`config.mk`:
```
export PLATFORM = asap7
export DESIGN_NAME = reset_sequencer
export DESIGN_NICKNAME = d
export VERILOG_FILES = /design/src/rtl/rstseq_pkg.sv /design/src/rtl/rstseq_sync.sv /design/src/rtl/reset_sequencer.sv
export SDC_FILE = /design/constraint.sdc
export NUM_CORES = 1
export LEC_CHECK = 0
export ABC_CLOCK_PERIOD_IN_PS = 330
export BUFFER_PORTS_ARGS = -buffer_cell BUFx2_ASAP7_75t_R
export CAP_MARGIN = 20
export CORE_UTILIZATION = 40
export CORNER = TC
export CTS_CLUSTER_DIAMETER = 40
export CTS_CLUSTER_SIZE = 20
export DETAILED_ROUTE_END_ITERATION = 7
export GPL_TIMING_DRIVEN = 0
export SLEW_MARGIN = 40
export SYNTH_ARGS = -nofsm -noshare
export SYNTH_HDL_FRONTEND = slang
export SYNTH_SLANG_ARGS = --single-unit
export TNS_END_PERCENT = 30
```
`constraint.sdc`:
```
# times in ps, capacitances in fF
create_clock -name clk -period 330 [get_ports clk]
set_input_delay 16.5 -clock clk [delete_from_list [all_inputs] [get_ports clk]]
set_output_delay 16.5 -clock clk [all_outputs]
set_load 2 [all_outputs]
```
`src/rtl/rstseq_pkg.sv`:
```
// Shared types and constants for the reset sequencer.
package rstseq_pkg;

    typedef enum logic [1:0] {
        S_HOLD      = 2'd0,
        S_WAIT_LOCK = 2'd1,
        S_RELEASE   = 2'd2,
        S_RUN       = 2'd3
    } state_t;

    // Flip-flop depth of the pll_locked synchroniser
    localparam int unsigned SYNC_STAGES = 2;

endpackage

```
`src/rtl/rstseq_sync.sv`:
```
// Multi-flop synchroniser for a single asynchronous level input.
// Output is forced to 0 while reset is asserted.
module rstseq_sync
    import rstseq_pkg::*;
(
    input  logic clk,
    input  logic reset,
    input  logic d,
    output logic q
);

    logic [SYNC_STAGES-1:0] sync_ff;

    // Shift the async input through the synchroniser chain
    always_ff @(posedge clk or posedge reset) begin
        if (reset) begin
            sync_ff <= '0;
        end else begin
            sync_ff <= {sync_ff[SYNC_STAGES-2:0], d};
        end
    end

    assign q = sync_ff[SYNC_STAGES-1];

endmodule

```
`src/rtl/reset_sequencer.sv`:
```
// Reset tree sequencer: holds all domains in reset for a minimum time and
// until the PLL is stably locked, then releases them one by one. Lock loss
// or a software request re-runs the whole sequence.
// Optional lock-wait watchdog: define RSTSEQ_WDOG_EN.
module reset_sequencer
    import rstseq_pkg::*;
#(
    parameter int unsigned NUM_DOMAINS = 4,
    parameter int unsigned HOLD_CYCLES = 16,
    parameter int unsigned STAGE_DELAY = 8,
    parameter int unsigned LOCK_FILTER = 4,
    parameter int unsigned WDOG_CYCLES = 1024
) (
    input  logic                   clk,
    input  logic                   reset,
    input  logic                   pll_locked,
    input  logic                   sw_rst_req,
    output logic [NUM_DOMAINS-1:0] rst_out,
    output logic                   rst_done,
    output logic                   lock_timeout
);

    localparam int unsigned HOLD_W  = $clog2(HOLD_CYCLES + 1);
    localparam int unsigned STAGE_W = $clog2(STAGE_DELAY + 1);
    localparam int unsigned LOCK_W  = $clog2(LOCK_FILTER + 1);
    localparam int unsigned IDX_W   = $clog2(NUM_DOMAINS + 1);

    state_t                 state, state_nxt;
    logic [HOLD_W-1:0]      hold_cnt, hold_nxt;
    logic [STAGE_W-1:0]     stage_cnt, stage_nxt;
    logic [IDX_W-1:0]       idx, idx_nxt;
    logic [NUM_DOMAINS-1:0] rst_nxt;
    logic [LOCK_W-1:0]      lock_cnt;
    logic                   lock_ok;
    logic                   pll_sync;
    logic                   abort;

    rstseq_sync u_pll_sync (
        .clk   (clk),
        .reset (reset),
        .d     (pll_locked),
        .q     (pll_sync)
    );

    // Lock filter: saturating run-length of synchronised-high samples
    always_ff @(posedge clk or posedge reset) begin
        if (reset) begin
            lock_cnt <= '0;
        end else if (!pll_sync) begin
            lock_cnt <= '0;
        end else if (lock_cnt != LOCK_W'(LOCK_FILTER)) begin
            lock_cnt <= lock_cnt + LOCK_W'(1);
        end
    end

    assign lock_ok = (lock_cnt == LOCK_W'(LOCK_FILTER));

    // State, counters and registered reset outputs
    always_ff @(posedge clk or posedge reset) begin
        if (reset) begin
            state     <= S_HOLD;
            hold_cnt  <= '0;
            stage_cnt <= '0;
            idx       <= '0;
            rst_out   <= '1;
        end else begin
            state     <= state_nxt;
            hold_cnt  <= hold_nxt;
            stage_cnt <= stage_nxt;
            idx       <= idx_nxt;
            rst_out   <= rst_nxt;
        end
    end

    // Next-state and next-counter logic
    always_comb begin
        state_nxt = state;
        hold_nxt  = hold_cnt;
        stage_nxt = stage_cnt;
        idx_nxt   = idx;
        rst_nxt   = rst_out;
        abort     = 1'b0;

        unique case (state)
            S_HOLD: begin
                rst_nxt = '1;
                if (hold_cnt != HOLD_W'(HOLD_CYCLES)) begin
                    hold_nxt = hold_cnt + HOLD_W'(1);
                end
                if (hold_cnt == HOLD_W'(HOLD_CYCLES - 1)) begin
                    state_nxt = S_WAIT_LOCK;
                end
            end
            S_WAIT_LOCK: begin
                rst_nxt = '1;
                if (lock_ok) begin
                    state_nxt  = S_RELEASE;
                    rst_nxt[0] = 1'b0;
                    idx_nxt    = IDX_W'(1);
                    stage_nxt  = '0;
                end
            end
            S_RELEASE: begin
                if (stage_cnt == STAGE_W'(STAGE_DELAY - 1)) begin
                    stage_nxt = '0;
                    if (idx == IDX_W'(NUM_DOMAINS)) begin
                        state_nxt = S_RUN;
                    end else begin
                        // idx is wider than a domain index, so decode it explicitly
                        for (int unsigned d = 0; d < NUM_DOMAINS; d++) begin
                            if (idx == IDX_W'(d)) begin
                                rst_nxt[d] = 1'b0;
                            end
                        end
                        idx_nxt = idx + IDX_W'(1);
                    end
                end else begin
                    stage_nxt = stage_cnt + STAGE_W'(1);
                end
            end
            S_RUN: begin
                rst_nxt = '0;
            end
            default: begin
                state_nxt = S_HOLD;
            end
        endcase

        // Lock loss and software request share one abort path, so a
        // coincident pair still produces a single return to S_HOLD
        if (((state == S_RELEASE) || (state == S_RUN)) && !pll_sync) begin
            abort = 1'b1;
        end
        if ((state == S_RUN) && sw_rst_req) begin
            abort = 1'b1;
        end
        if (abort) begin
            state_nxt = S_HOLD;
            rst_nxt   = '1;
            hold_nxt  = '0;
            stage_nxt = '0;
            idx_nxt   = '0;
        end
    end

    // Status outputs decoded from the state register
    always_comb begin
        rst_done = (state == S_RUN);
    end

`ifdef RSTSEQ_WDOG_EN
    localparam int unsigned WDOG_W = $clog2(WDOG_CYCLES + 1);

    logic [WDOG_W-1:0] wdog_cnt, wdog_nxt;
    logic              timeout_q;

    // Watchdog counts only while staying in S_WAIT_LOCK
    always_comb begin
        wdog_nxt = wdog_cnt;
        if (state_nxt != S_WAIT_LOCK) begin
            wdog_nxt = '0;
        end else if ((state == S_WAIT_LOCK) && (wdog_cnt != WDOG_W'(WDOG_CYCLES))) begin
            wdog_nxt = wdog_cnt + WDOG_W'(1);
        end
    end

    // Watchdog counter and sticky timeout flag
    always_ff @(posedge clk or posedge reset) begin
        if (reset) begin
            wdog_cnt  <= '0;
            timeout_q <= 1'b0;
        end else begin
            wdog_cnt <= wdog_nxt;
            if (wdog_nxt == WDOG_W'(WDOG_CYCLES)) begin
                timeout_q <= 1'b1;
            end
        end
    end

    assign lock_timeout = timeout_q;
`else
    assign lock_timeout = 1'b0;
`endif

endmodule

```
* After elaboration in Yosys (flattened, before gate mapping)
Index checks and enable logic that the tools add are counted.
Storage, ports and cells: register bits after elaboration 23, bits in latches 0, RAM bits 0, memory bits (read-only) 0, input port bits 4, output and inout bits 6, memories kept 0
Cells by class: add/sub/neg operators 4, multipliers 0, div/mod/pow operators 0, order comparisons 0, equality and inequality tests 22, shifts and indexed selects 0, multiplexer cells 31, bitwise logic cells 0, reduce and logical (&&, ||, !) cells 18
Operators with widths (number):
- 3-bit != test (second input constant) | 10
- 4-bit two-way mux | 6
- 3-bit two-way mux | 6
- 4-bit one-hot mux with 4 select lines | 1
- 5-bit two-way mux | 3
- 3-bit AND reduction | 4
- 2-bit two-way mux | 5
- 4-bit one-hot mux with 2 select lines | 1
- 1-bit two-way mux | 7
- 3-bit by 1-bit adder with 3-bit output (second input constant) | 2
- 3-bit by 2-bit equality test with 1-bit output (second input constant) | 2
- 3-bit equality test (second input constant) | 2
- 2-bit one-hot mux with 3 select lines | 1
- 3-bit one-hot mux with 2 select lines | 1
- 5-bit by 1-bit adder with 5-bit output (second input constant) | 1
- 5-bit by 4-bit equality test with 1-bit output (second input constant) | 1
- 5-bit != test (second input constant) | 1
- 5-bit AND reduction | 1
- 4-bit by 1-bit adder with 4-bit output (second input constant) | 1
- 2-bit equality test (second input constant) | 2
- 4-bit by 3-bit equality test with 1-bit output (second input constant) | 1
- 2-bit AND reduction | 2
- 4-bit AND reduction | 1
- 2-bit nonzero test | 2
- other kinds (10) | 11

* Logic depth before layout (Yosys ltp)
Gate-level depths: netlist of the first run.
depth in word-level cells 7, mapped depth 7, depth with buffers taken out 5

* Modules after synthesis
From an unflattened synthesis of the first run, not the netlist that was laid out.
Second synthesis, totals: cell total of the unflattened synthesis 137, area, all modules 19.041 µm²
By module, submodules not included:
- reset_sequencer | times used 1, cells each 131, area each 18.021 µm², seq. area each 7.961 µm²
- rstseq_sync | times used 1, cells each 6, area each 1.021 µm², seq. area each 0.758 µm²

* Worst setup path after synthesis of the first run
OpenSTA, ideal clock, no wires.
path kind register to register, start point register state[1], end point register stage_cnt[1], setup time 18.8 ps, data arrival time 227.0 ps, data required time 311.2 ps, slack 84.2 ps, stages on the path, launching flop included 7, buffers on the path 1, cells stage by stage DFFASRHQNx1 > BUFx6f > INVx5 > OR5x1 > AO21x1 > XOR2x2 > AND2x2
On the way: word-level cells in the longest chain between the ends 7, elaborated cells between the ends (all ways) 13, classes of those cells 4 x eq/ne; 4 x mux; 5 x reduce/logical
Ends and longest elaborated chain:
- from (decl) | RTL line reset_sequencer.sv:28 | state_t state, state_nxt;
- from (signal assigned) | RTL line reset_sequencer.sv:67 | state <= state_nxt;
- 2-bit equality test (on tied branches) | RTL line reset_sequencer.sv:84, reset_sequencer.sv:131, reset_sequencer.sv:134
- 1-bit logical OR | RTL line reset_sequencer.sv:131 | if (((state == S_RELEASE) || (state == S_RUN)) && !pll_sync) begin
- 1-bit logical AND | RTL line reset_sequencer.sv:131
- 1-bit two-way mux | RTL line reset_sequencer.sv:131
- 1-bit two-way mux | RTL line reset_sequencer.sv:134 | if ((state == S_RUN) && sw_rst_req) begin
- 3-bit != test (no source line) / 3-bit nonzero test (equally long branches)
- 2-bit AND reduction (no source line)
- to (signal assigned) | RTL line reset_sequencer.sv:69 | stage_cnt <= stage_nxt;
- to (decl) | RTL line reset_sequencer.sv:30 | logic [STAGE_W-1:0] stage_cnt, stage_nxt;
Several ways; a longest one is shown, not always the timed one. A chain may end at the register's enable or synchronous reset.

* Worst setup path in the final report of the first run
start point register state[1], end point register stage_cnt[2]
The elaborated chain is that of the path after synthesis.

==> metrics, run 1 <==
R2R setup slack=56 ps; Initial DRT Pass Iterations=2; io pins=10; switching portion of total power=39.9%; drt initial violations=23; setup bufs post-CTS=0; wire length on M2=125 um; crit path cell chain=BUFx6f > INVx5 > AND3x1 > AOI221x1 > NAND2x1 > AND3x1; area growth from synthesis to layout=19.1%; Layout Nets=173; routed wl M4=15 um; CP bufs+invs=2; row count=25; largest net degree at the start of global routing=24; vias in the first global route=1161; crit path kind=reg -> reg; post-synthesis instance total=130; Yosys warnings=1; Post-DP HPWL=233 um; Worst setup SP type=register; Final Hold Viols=4; worst skew pair latency=49 ps; Netlist Area Pre-Place=18.8 um2; Die Area=78.5 um2; Seq pwr share=36.8%; slew at the pin closest to its max-slew limit=108 ps; Crit path arrival time=306 ps; post-synth cell types=28; final setup fails=0; internal power=0.000189 W; drt drc=0; Final Routed Wirelength=302 um; P_leak=14.7 nW; Top cell by count, worst path=AND3x1; Clk pwr share=11.8%; unrepaired setup endpoints after global routing=no; Synth area leader=DFFASRHQNx1; R2R Path Start=state[1]; remaining antenna violation count=0; Final Max Slew Viols=0; fraction of layout cells with a size suffix above 1=29.2%; period utilization=82.9%; critical path's largest stage delay=69 ps; sequential fraction of the synthesis area=46.3%; Clk pin slew, worst setup/hold paths=40 ps; via count=1231; Die Y-Extent=8.86 um; clk buf depth=2; Hold/Removal Path Class=in -> async; critical path capture point type=register; Yosys top cell area share=46.3%; Core ar.=45.9 um2; Mean Syn Cell Area=0.145 um2; non-filler cells, final=218; Via-to-Cell Ratio=5.65; reg-to-reg endpoint=stage_cnt[2]; root buffer cell=BUFx2; setup_tns=0 ps; Inst Count DP=210; PortBufs=8; post-synthesis register bit count=23; failing checks=negative hold slack; CTS tree=built; Worst Skew=5.05 ps; critical path's top delay family=simple AND/OR/NAND/NOR gates; Hold WS=-1.25 ps; largest cells by area after synthesis=DFFASRHQNx1 (46%), AO21x1 (5.6%), AND2x2 (4.6%); Period minus WS final=274 ps; total track usage=5.10%; Req. time, crit path=362 ps; sw power=0.000126 W; GP Congestion=0.479; most frequent cells in the layout=DFFASRHQNx1 (23), TIEHIx1 (23), BUFx2 (19), INVx1 (14), AO21x1 (12); initial core utilization=41.0%; peak supply drop=2.35 mV; M3 WL post-DR=153 um; first-pass GRT wire length=503 um; CTS HTree Levels=1; # diodes=0; Slowest cell on crit path=DFFASRHQNx1; Die W=8.86 um; Max Fclk=3660 MHz; Routed WL per cell=1.39 um; Max Cap Viol=0; crit path max fanout=8; power density cells=14000 nW/um2; status=complete, but fails checks; R2R depth=6; Comb pwr share=51.3%; relative slew slack=66.3%; Inserted Clock Buffers=3; total congestion overflow=0; Clock Sinks=23
-- worst register-to-register path, delay by kind of cell (launching register included) --
family / cells / stage delay (ps)
simple gates: 3 / 113
buf+inv: 2 / 41
compound gates: 1 / 35
flops: 1 / 69
-- state kept, by name, indices dropped and copies added, names as in the netlist --
register and count:
hold_cnt 5, idx 3, lock_cnt 3, rst_out 4, stage_cnt 4, state 2, u_pll_sync.sync_ff 2
-- routing by layer --
| layer | part of all wire (%) | GRT usage (%) | up-vias |
|---|---|---|---|
| M7 | 0 | 0 | - |
| M1 | - | - | 487 |
| M5 | 2.0 | 1.77 | 0 |
| M4 | 5.0 | 1.43 | 7 |
| M3 | 51 | 10.5 | 43 |
| M2 | 41 | 11.0 | 694 |
| M6 | 0 | 0 | 0 |
-- power by group through the flow --
stage               combinational [W]  clock [W]  sequential [W]
floorplan                    0.000142          0        0.000116
global placement             0.000158          0        0.000117
detailed placement           0.000161          0        0.000118
CTS                          0.000162  0.0000382        0.000116
global route                 0.000169  0.0000405        0.000117
finish                       0.000161  0.0000372        0.000116
-- synth_stat cells --
| cell | instances |
|---|---|
| AOI211x1 | 1 |
| TIELOx1 | 1 |
| AO211x2 | 1 |
| OAI21x1 | 4 |
| AO22x2 | 3 |
| BUFx3 | 1 |
| BUFx2 | 3 |
| BUFx6f | 2 |
| AND3x1 | 8 |
| XOR2x2 | 3 |
| OA211x2 | 4 |
| AOI22x1 | 1 |
| OR2x2 | 2 |
| NAND2x1 | 7 |
| AOI221x1 | 1 |
| INVx1 | 15 |
| INVx5 | 1 |
| OR3x1 | 8 |
| DFFASRHQNx1 | 23 |
| AOI21x1 | 5 |
| NOR2x1 | 7 |
| XNOR2x2 | 2 |
| AND5x1 | 1 |
| OR4x1 | 2 |
| AO21x1 | 12 |
| OR5x1 | 1 |
| AND2x2 | 10 |
| TIEHIx1 | 1 |
-- through the flow --
| stage | worst slack, ps | total power, W | area [um2] | hold slack, ps | util (%) |
|---|---|---|---|---|---|
| final | 56.5 | 0.000314 | 22.4 | -1.25 | 48.9 |
| after global routing | 46.7 | 0.000327 | 22.4 | 1.23 | 48.9 |
| after CTS | 59.5 | 0.000316 | 22.4 | 0.533 | 48.9 |
| after detailed placement | 65.7 | 0.000279 | 21.9 | 22.1 | 47.6 |
| after global placement | 71.0 | 0.000275 | 21.8 | 22.0 | 47.6 |
| after floorplan | 84.2 | 0.000258 | 19.8 | 6.12 | - |
-- cell type report --
cell class / count / area [um2]
Buffer: 6 / 0.598
Multi-Input combinational cell: 83 / 8.68
Timing Repair Buffer: 12 / 0.875
Tap cell: 50 / 1.46
Sequential cell: 23 / 8.72
Tie cell: 24 / 1.05
Clock buffer: 4 / 0.292
Fill cell: 228 / 23.5
Inverter: 16 / 0.773
-- timing repair --
item | CTS | global route
endpoints found under the hold margin | 24 | 0
hold buffers | 4 | 0
setup endpoints to repair | 0 | 0
resized for setup | 0 | 0
-- worst max-delay path by stage --
stage,startpoint,end,slack (ps),cells past startpoint
3_3_place_gp,u_pll_sync.sync_ff[1],stage_cnt[2],71,5
2_1_floorplan,state[1],stage_cnt[1],84,6
5_1_grt,state[1],stage_cnt[2],47,6
3_5_place_dp,state[1],stage_cnt[2],66,6
6_report,state[1],stage_cnt[2],56,6
4_1_cts,state[1],stage_cnt[2],59,6
-- cells by family after synthesis --
kind of cell,after synthesis,synth area share [%]
simple gates,46,21.8
compound gates,32,20.0
flops,23,46.3
buf+inv,22,7.20
xor+xnor,5,4.26
other cells,2,0.464
(Power assumes the default switching activity.)
==> run 2: changes to the inputs <==
--- a/config.mk
+++ b/config.mk
@@ -5,7 +5,7 @@
 export SDC_FILE = /design/constraint.sdc
 export NUM_CORES = 1
 export LEC_CHECK = 0
-export ABC_CLOCK_PERIOD_IN_PS = 330
+export ABC_CLOCK_PERIOD_IN_PS = 280
 export BUFFER_PORTS_ARGS = -buffer_cell BUFx2_ASAP7_75t_R
 export CAP_MARGIN = 20
 export CORE_UTILIZATION = 40
==> constraint.sdc (replaced) <==
# times in ps, capacitances in fF
create_clock -name clk -period 280 [get_ports clk]
set_input_delay 14 -clock clk [delete_from_list [all_inputs] [get_ports clk]]
set_output_delay 14 -clock clk [all_outputs]
set_load 2 [all_outputs]
==> run 2 against run 1 <==
The run now ends clean. Highest routed layer unchanged. Setup slack got worse by 42 ps. Hold slack improved by 11 ps. Die area did not move. Clock skew is 0.66 ps lower. Core utilization up 0.19 points. Fmax increased by 2.9%. Register-to-register slack lost 42 ps. Cell count grew 0.46%. Via count decreased by 0.81%. Clock power grew 16%. Combinational power is 18% higher. Power increased by 18%.
==> metrics, run 2 (same netlist as run 1, synthesis figures left out) <==
initial core utilization=41.0%; Worst Skew=4.39 ps; # diodes=0; hold endpoint=u_pll_sync.sync_ff[0]; row count=25; Die Y-Extent=8.86 um; drt initial violations=32; Crit path arrival time=299 ps; remaining antenna violation count=0; Worst setup SP type=register; Core ar.=45.9 um2; top flop regs=hold_cnt x5, rst_out x4, stage_cnt x4; worst skew pair latency=48 ps; Hold/Removal Path Class=in -> reg; CTS tree=built; Post-DP HPWL=233 um; R2R depth=6; Routed WL per cell=1.37 um; final core occ=49.0%; Hold WS=10.2 ps; Die W=8.86 um; Initial DRT Pass Iterations=2; Via-to-Cell Ratio=5.58; relative slew slack=66.3%; fraction of layout cells with a size suffix above 1=30.2%; crit path kind=reg -> reg; final setup fails=0; Final Routed Wirelength=301 um; first-pass GRT wire length=505 um; total track usage=5.11%; status=finished, final reports clean; max reg flops=5; unrepaired setup endpoints after global routing=no; most frequent cells in the layout=DFFASRHQNx1 (23), TIEHIx1 (23), BUFx2 (20), INVx1 (14), AO21x1 (12); P_leak=14.8 nW; Layout Nets=174; vias in the first global route=1167; Max Cap Viol=0; R2R setup slack=14 ps; drt drc=0; non-filler cells, final=219; total power=0.000370 W; via count=1221; R2R Path Start=state[1]; CTS HTree Levels=1; Hold Path Depth=4; total congestion overflow=0; crit path cell chain=BUFx6f > INVx5 > OR5x1 > AO21x1 > XOR2x2 > AND2x2; Period minus WS final=266 ps; area growth from synthesis to layout=19.6%; Clock Sinks=23; power density cells=16400 nW/um2; Slowest cell on crit path=DFFASRHQNx1; CP bufs+invs=2; Die Area=78.5 um2; most flop-heavy register=hold_cnt; Req. time, crit path=314 ps; root buffer cell=BUFx2; PortBufs=8; critical path's largest stage delay=67 ps; critical path's top delay family=simple AND/OR/NAND/NOR gates; worst min-delay path startpoint=pll_locked; setup_tns=0 ps; crit path max fanout=8; setup bufs post-CTS=0; period utilization=94.9%; Clk pin slew, worst setup/hold paths=38 ps; Inst Count DP=210; Inserted Clock Buffers=3; peak supply drop=2.74 mV; Final Hold Viols=0; clk buf depth=2; Final Max Slew Viols=0; Max Fclk=3760 MHz; GP Congestion=0.479; slew at the pin closest to its max-slew limit=108 ps; critical path capture point type=register; largest net degree at the start of global routing=24; io pins=10; reg-to-reg endpoint=stage_cnt[1]
[run 2: cell types whose count changed in the layout (fill, tap and decap cells not counted)]
cell    change
AND3x1      -1
BUFx2       +1
AND3x2      +1
[run 2: cell type report]
class,instances,area [um2]
inverters,16,0.773
plain buffers,6,0.598
flip-flops and latches,23,8.72
tie cells,24,1.05
clock buffers,4,0.292
repair buffers,13,0.948
multi-input cells,83,8.69
fillers,227,23.4
well taps,50,1.46
[run 2: through the flow]
step / area, um2 / worst slack (ps)
6_report: 22.5 / 14.2
3_3_place_gp: 21.8 / 21.0
3_5_place_dp: 21.9 / 15.7
2_1_floorplan: 19.8 / 34.2
5_1_grt: 22.5 / 9.16
4_1_cts: 22.5 / 9.47
[run 2: per-layer routing]
| metal | GRT usage, % | wire, um |
|---|---|---|
| M2 | 11.0 | 124 |
| M3 | 10.5 | 154 |
| M4 | 1.48 | 15 |
| M5 | 1.77 | 6 |
| M6 | 0 | 0 |
| M7 | 0 | 0 |
[run 2: report_power, final]
group	internal (W)	switching (W)
Clock	0.0000146	0.0000286
Combinational	0.0000922	0.0000982
Sequential	0.000116	0.0000203
Total	0.000223	0.000147
[run 2: worst min-delay path: stages]
cell and delay [ps]:
BUFx2 15, BUFx2 17, BUFx2 17, BUFx2 17
[run 2: how the worst max path moves through the flow]
stage / from / to / slack (ps) / depth (start not counted)
2_1_floorplan: state[1] / stage_cnt[1] / 34 / 6
3_3_place_gp: u_pll_sync.sync_ff[1] / stage_cnt[2] / 21 / 5
3_5_place_dp: state[1] / stage_cnt[2] / 16 / 6
4_1_cts: state[1] / stage_cnt[2] / 9 / 6
5_1_grt: state[1] / stage_cnt[1] / 9 / 6
6_report: state[1] / stage_cnt[1] / 14 / 6
[run 2: what timing repair did]
item	in CTS	in global routing
hold endpoints to repair	24	0
gates resized for setup	0	1
setup endpoints to repair	0	2
hold buffers	5	0
==> run 3: changes to the inputs <==
--- a/config.mk
+++ b/config.mk
@@ -6,13 +6,13 @@
 export NUM_CORES = 1
 export LEC_CHECK = 0
 export ABC_CLOCK_PERIOD_IN_PS = 280
-export BUFFER_PORTS_ARGS = -buffer_cell BUFx2_ASAP7_75t_R
 export CAP_MARGIN = 20
 export CORE_UTILIZATION = 40
 export CORNER = TC
 export CTS_CLUSTER_DIAMETER = 40
 export CTS_CLUSTER_SIZE = 20
 export DETAILED_ROUTE_END_ITERATION = 7
+export DONT_BUFFER_PORTS = 1
 export GPL_TIMING_DRIVEN = 0
 export SLEW_MARGIN = 40
 export SYNTH_ARGS = -nofsm -noshare
==> run 3 against run 2 <==
Core utilization decreased by 0.79 points. Cell area decreased by 1.6%. Cell count decreased by 2.3%. Register-to-register slack about the same. Critical path type unchanged. Highest routed layer unchanged.
==> metrics, run 3 (same netlist as run 1, synthesis figures left out) <==
slew at the pin closest to its max-slew limit=106 ps; final setup fails=0; critical path's largest stage delay=66 ps; R2R setup slack=15 ps; worst setup path end=stage_cnt[1]; CTS HTree Levels=1; Hold Path Depth=3; GP Congestion=0.480; most flop-heavy register=hold_cnt; Core ar.=45.9 um2; crit path kind=reg -> reg; vias in the first global route=1105; R2R depth=6; clk buf depth=2; gr busiest metal=M2; worst skew pair latency=48 ps; Clk pin slew, worst setup/hold paths=38 ps; Crit path arrival time=299 ps; Max Cap Viol=0; Layout Nets=169; critical path's top delay family=simple AND/OR/NAND/NOR gates; CTS tree=built; Final Max Slew Viols=0; total track usage=4.97%; Slowest cell on crit path=DFFASRHQNx1; Max Fclk=3770 MHz; crit path cell chain=BUFx6f > INVx5 > OR5x1 > AO21x1 > XOR2x2 > AND2x2; M2 Use GR=11.5%; Hold/Removal Path Class=in -> reg; Post-DP HPWL=226 um; Worst Skew=4.17 ps; fraction of layout cells with a size suffix above 1=28.0%; row count=25; Critical path origin=state[1]; drt drc=0; CP bufs+invs=2; drt initial violations=38; relative slew slack=66.7%; root buffer cell=BUFx2; period utilization=94.8%; max reg flops=5; FILL cells=232; peak supply drop=2.67 mV; largest net degree at the start of global routing=24; Final Routed Wirelength=299 um; Die Area=78.5 um2; # diodes=0; R2R Path Start=state[1]; setup bufs post-CTS=0; via count=1238; number of cells on the critical path=6; Die W=8.86 um; unrepaired setup endpoints after global routing=no; Routed WL per cell=1.40 um; reg-to-reg endpoint=stage_cnt[1]; Clock Sinks=23; Req. time, crit path=313 ps; PortBufs=0; P_leak=14.3 nW; M3 Use GR=9.59%; setup_tns=0 ps; Inserted Clock Buffers=3; M4 Usage GRT=1.43%; power density cells=16400 nW/um2; Final Hold Viols=0; top flop regs=hold_cnt x5, rst_out x4, stage_cnt x4; Initial DRT Pass Iterations=2; total power=0.000364 W; io pins=10; first-pass GRT wire length=500 um; Via-to-Cell Ratio=5.79; Worst setup SP type=register; most frequent cells in the layout=DFFASRHQNx1 (23), TIEHIx1 (23), BUFx2 (15), INVx1 (14), AO21x1 (12); status=finished, final reports clean; Die Y-Extent=8.86 um; area growth from synthesis to layout=17.6%; initial core utilization=41.0%; remaining antenna violation count=0; total congestion overflow=0; Period minus WS final=265 ps; critical path capture point type=register; crit path max fanout=8
run 3: cell type report:
class / instances / area [um2] / area share [%]
buffer: 6 / 0.598 / 2.70
clock buffer: 4 / 0.292 / 1.32
inverter: 16 / 0.773 / 3.49
multi-input combinational: 83 / 8.69 / 39.2
sequential: 23 / 8.72 / 39.3
tap: 50 / 1.46 / 6.58
tie: 24 / 1.05 / 4.74
timing repair buffer: 8 / 0.583 / 2.63
run 3: timing repair:
item | CTS | global route
endpoints found under the setup margin | 0 | 2
resized for setup | 0 | 1
hold endpoints to repair | 25 | 0
hold buffers | 8 | 0
run 3: where the power goes:
| group | switching (W) | internal (W) |
|---|---|---|
| clock | 0.0000285 | 0.0000146 |
| combinational | 0.0000969 | 0.0000878 |
| sequential | 0.0000202 | 0.000116 |
| total | 0.000146 | 0.000219 |
run 3: worst min-delay path by stage:
stage,start,endpoint,slack [ps]
detailed placement,pll_locked,u_pll_sync.sync_ff[0],4
CTS,sw_rst_req,rst_out[1],3
floorplan,pll_locked,u_pll_sync.sync_ff[0],4
finish,sw_rst_req,rst_out[3],5
global placement,pll_locked,u_pll_sync.sync_ff[0],4
global route,sw_rst_req,rst_out[1],4
run 3: per-stage QoR:
| stage | std cells | util [%] | cell area [um2] | hold slack (ps) | setup WS (ps) |
|---|---|---|---|---|---|
| after global routing | 214 | 48.3 | 22.2 | 4.11 | 8.48 |
| after CTS | 214 | 48.2 | 22.1 | 3.11 | 9.13 |
| after floorplan | 152 | - | 19.8 | 3.62 | 34.2 |
| final | 214 | 48.3 | 22.2 | 5.30 | 14.6 |
| after global placement | 202 | 46.3 | 21.3 | 3.66 | 20.6 |
| after detailed placement | 202 | 46.3 | 21.3 | 3.68 | 14.8 |
run 3: tightest hold or removal path: cells and delay by family:
family	cells	cell delay, ps
AND/OR/NAND/NOR	1	23
AO/OA/AOI/OAI	2	37
run 3: metal layers:
| metal | vias to the layer above | wire [um] |
|---|---|---|
| M2 | 721 | 128 |
| M5 | 0 | 7 |
| M7 | - | 0 |
| M4 | 7 | 15 |
| M6 | 0 | 0 |
| M3 | 31 | 147 |
| M1 | 479 | - |
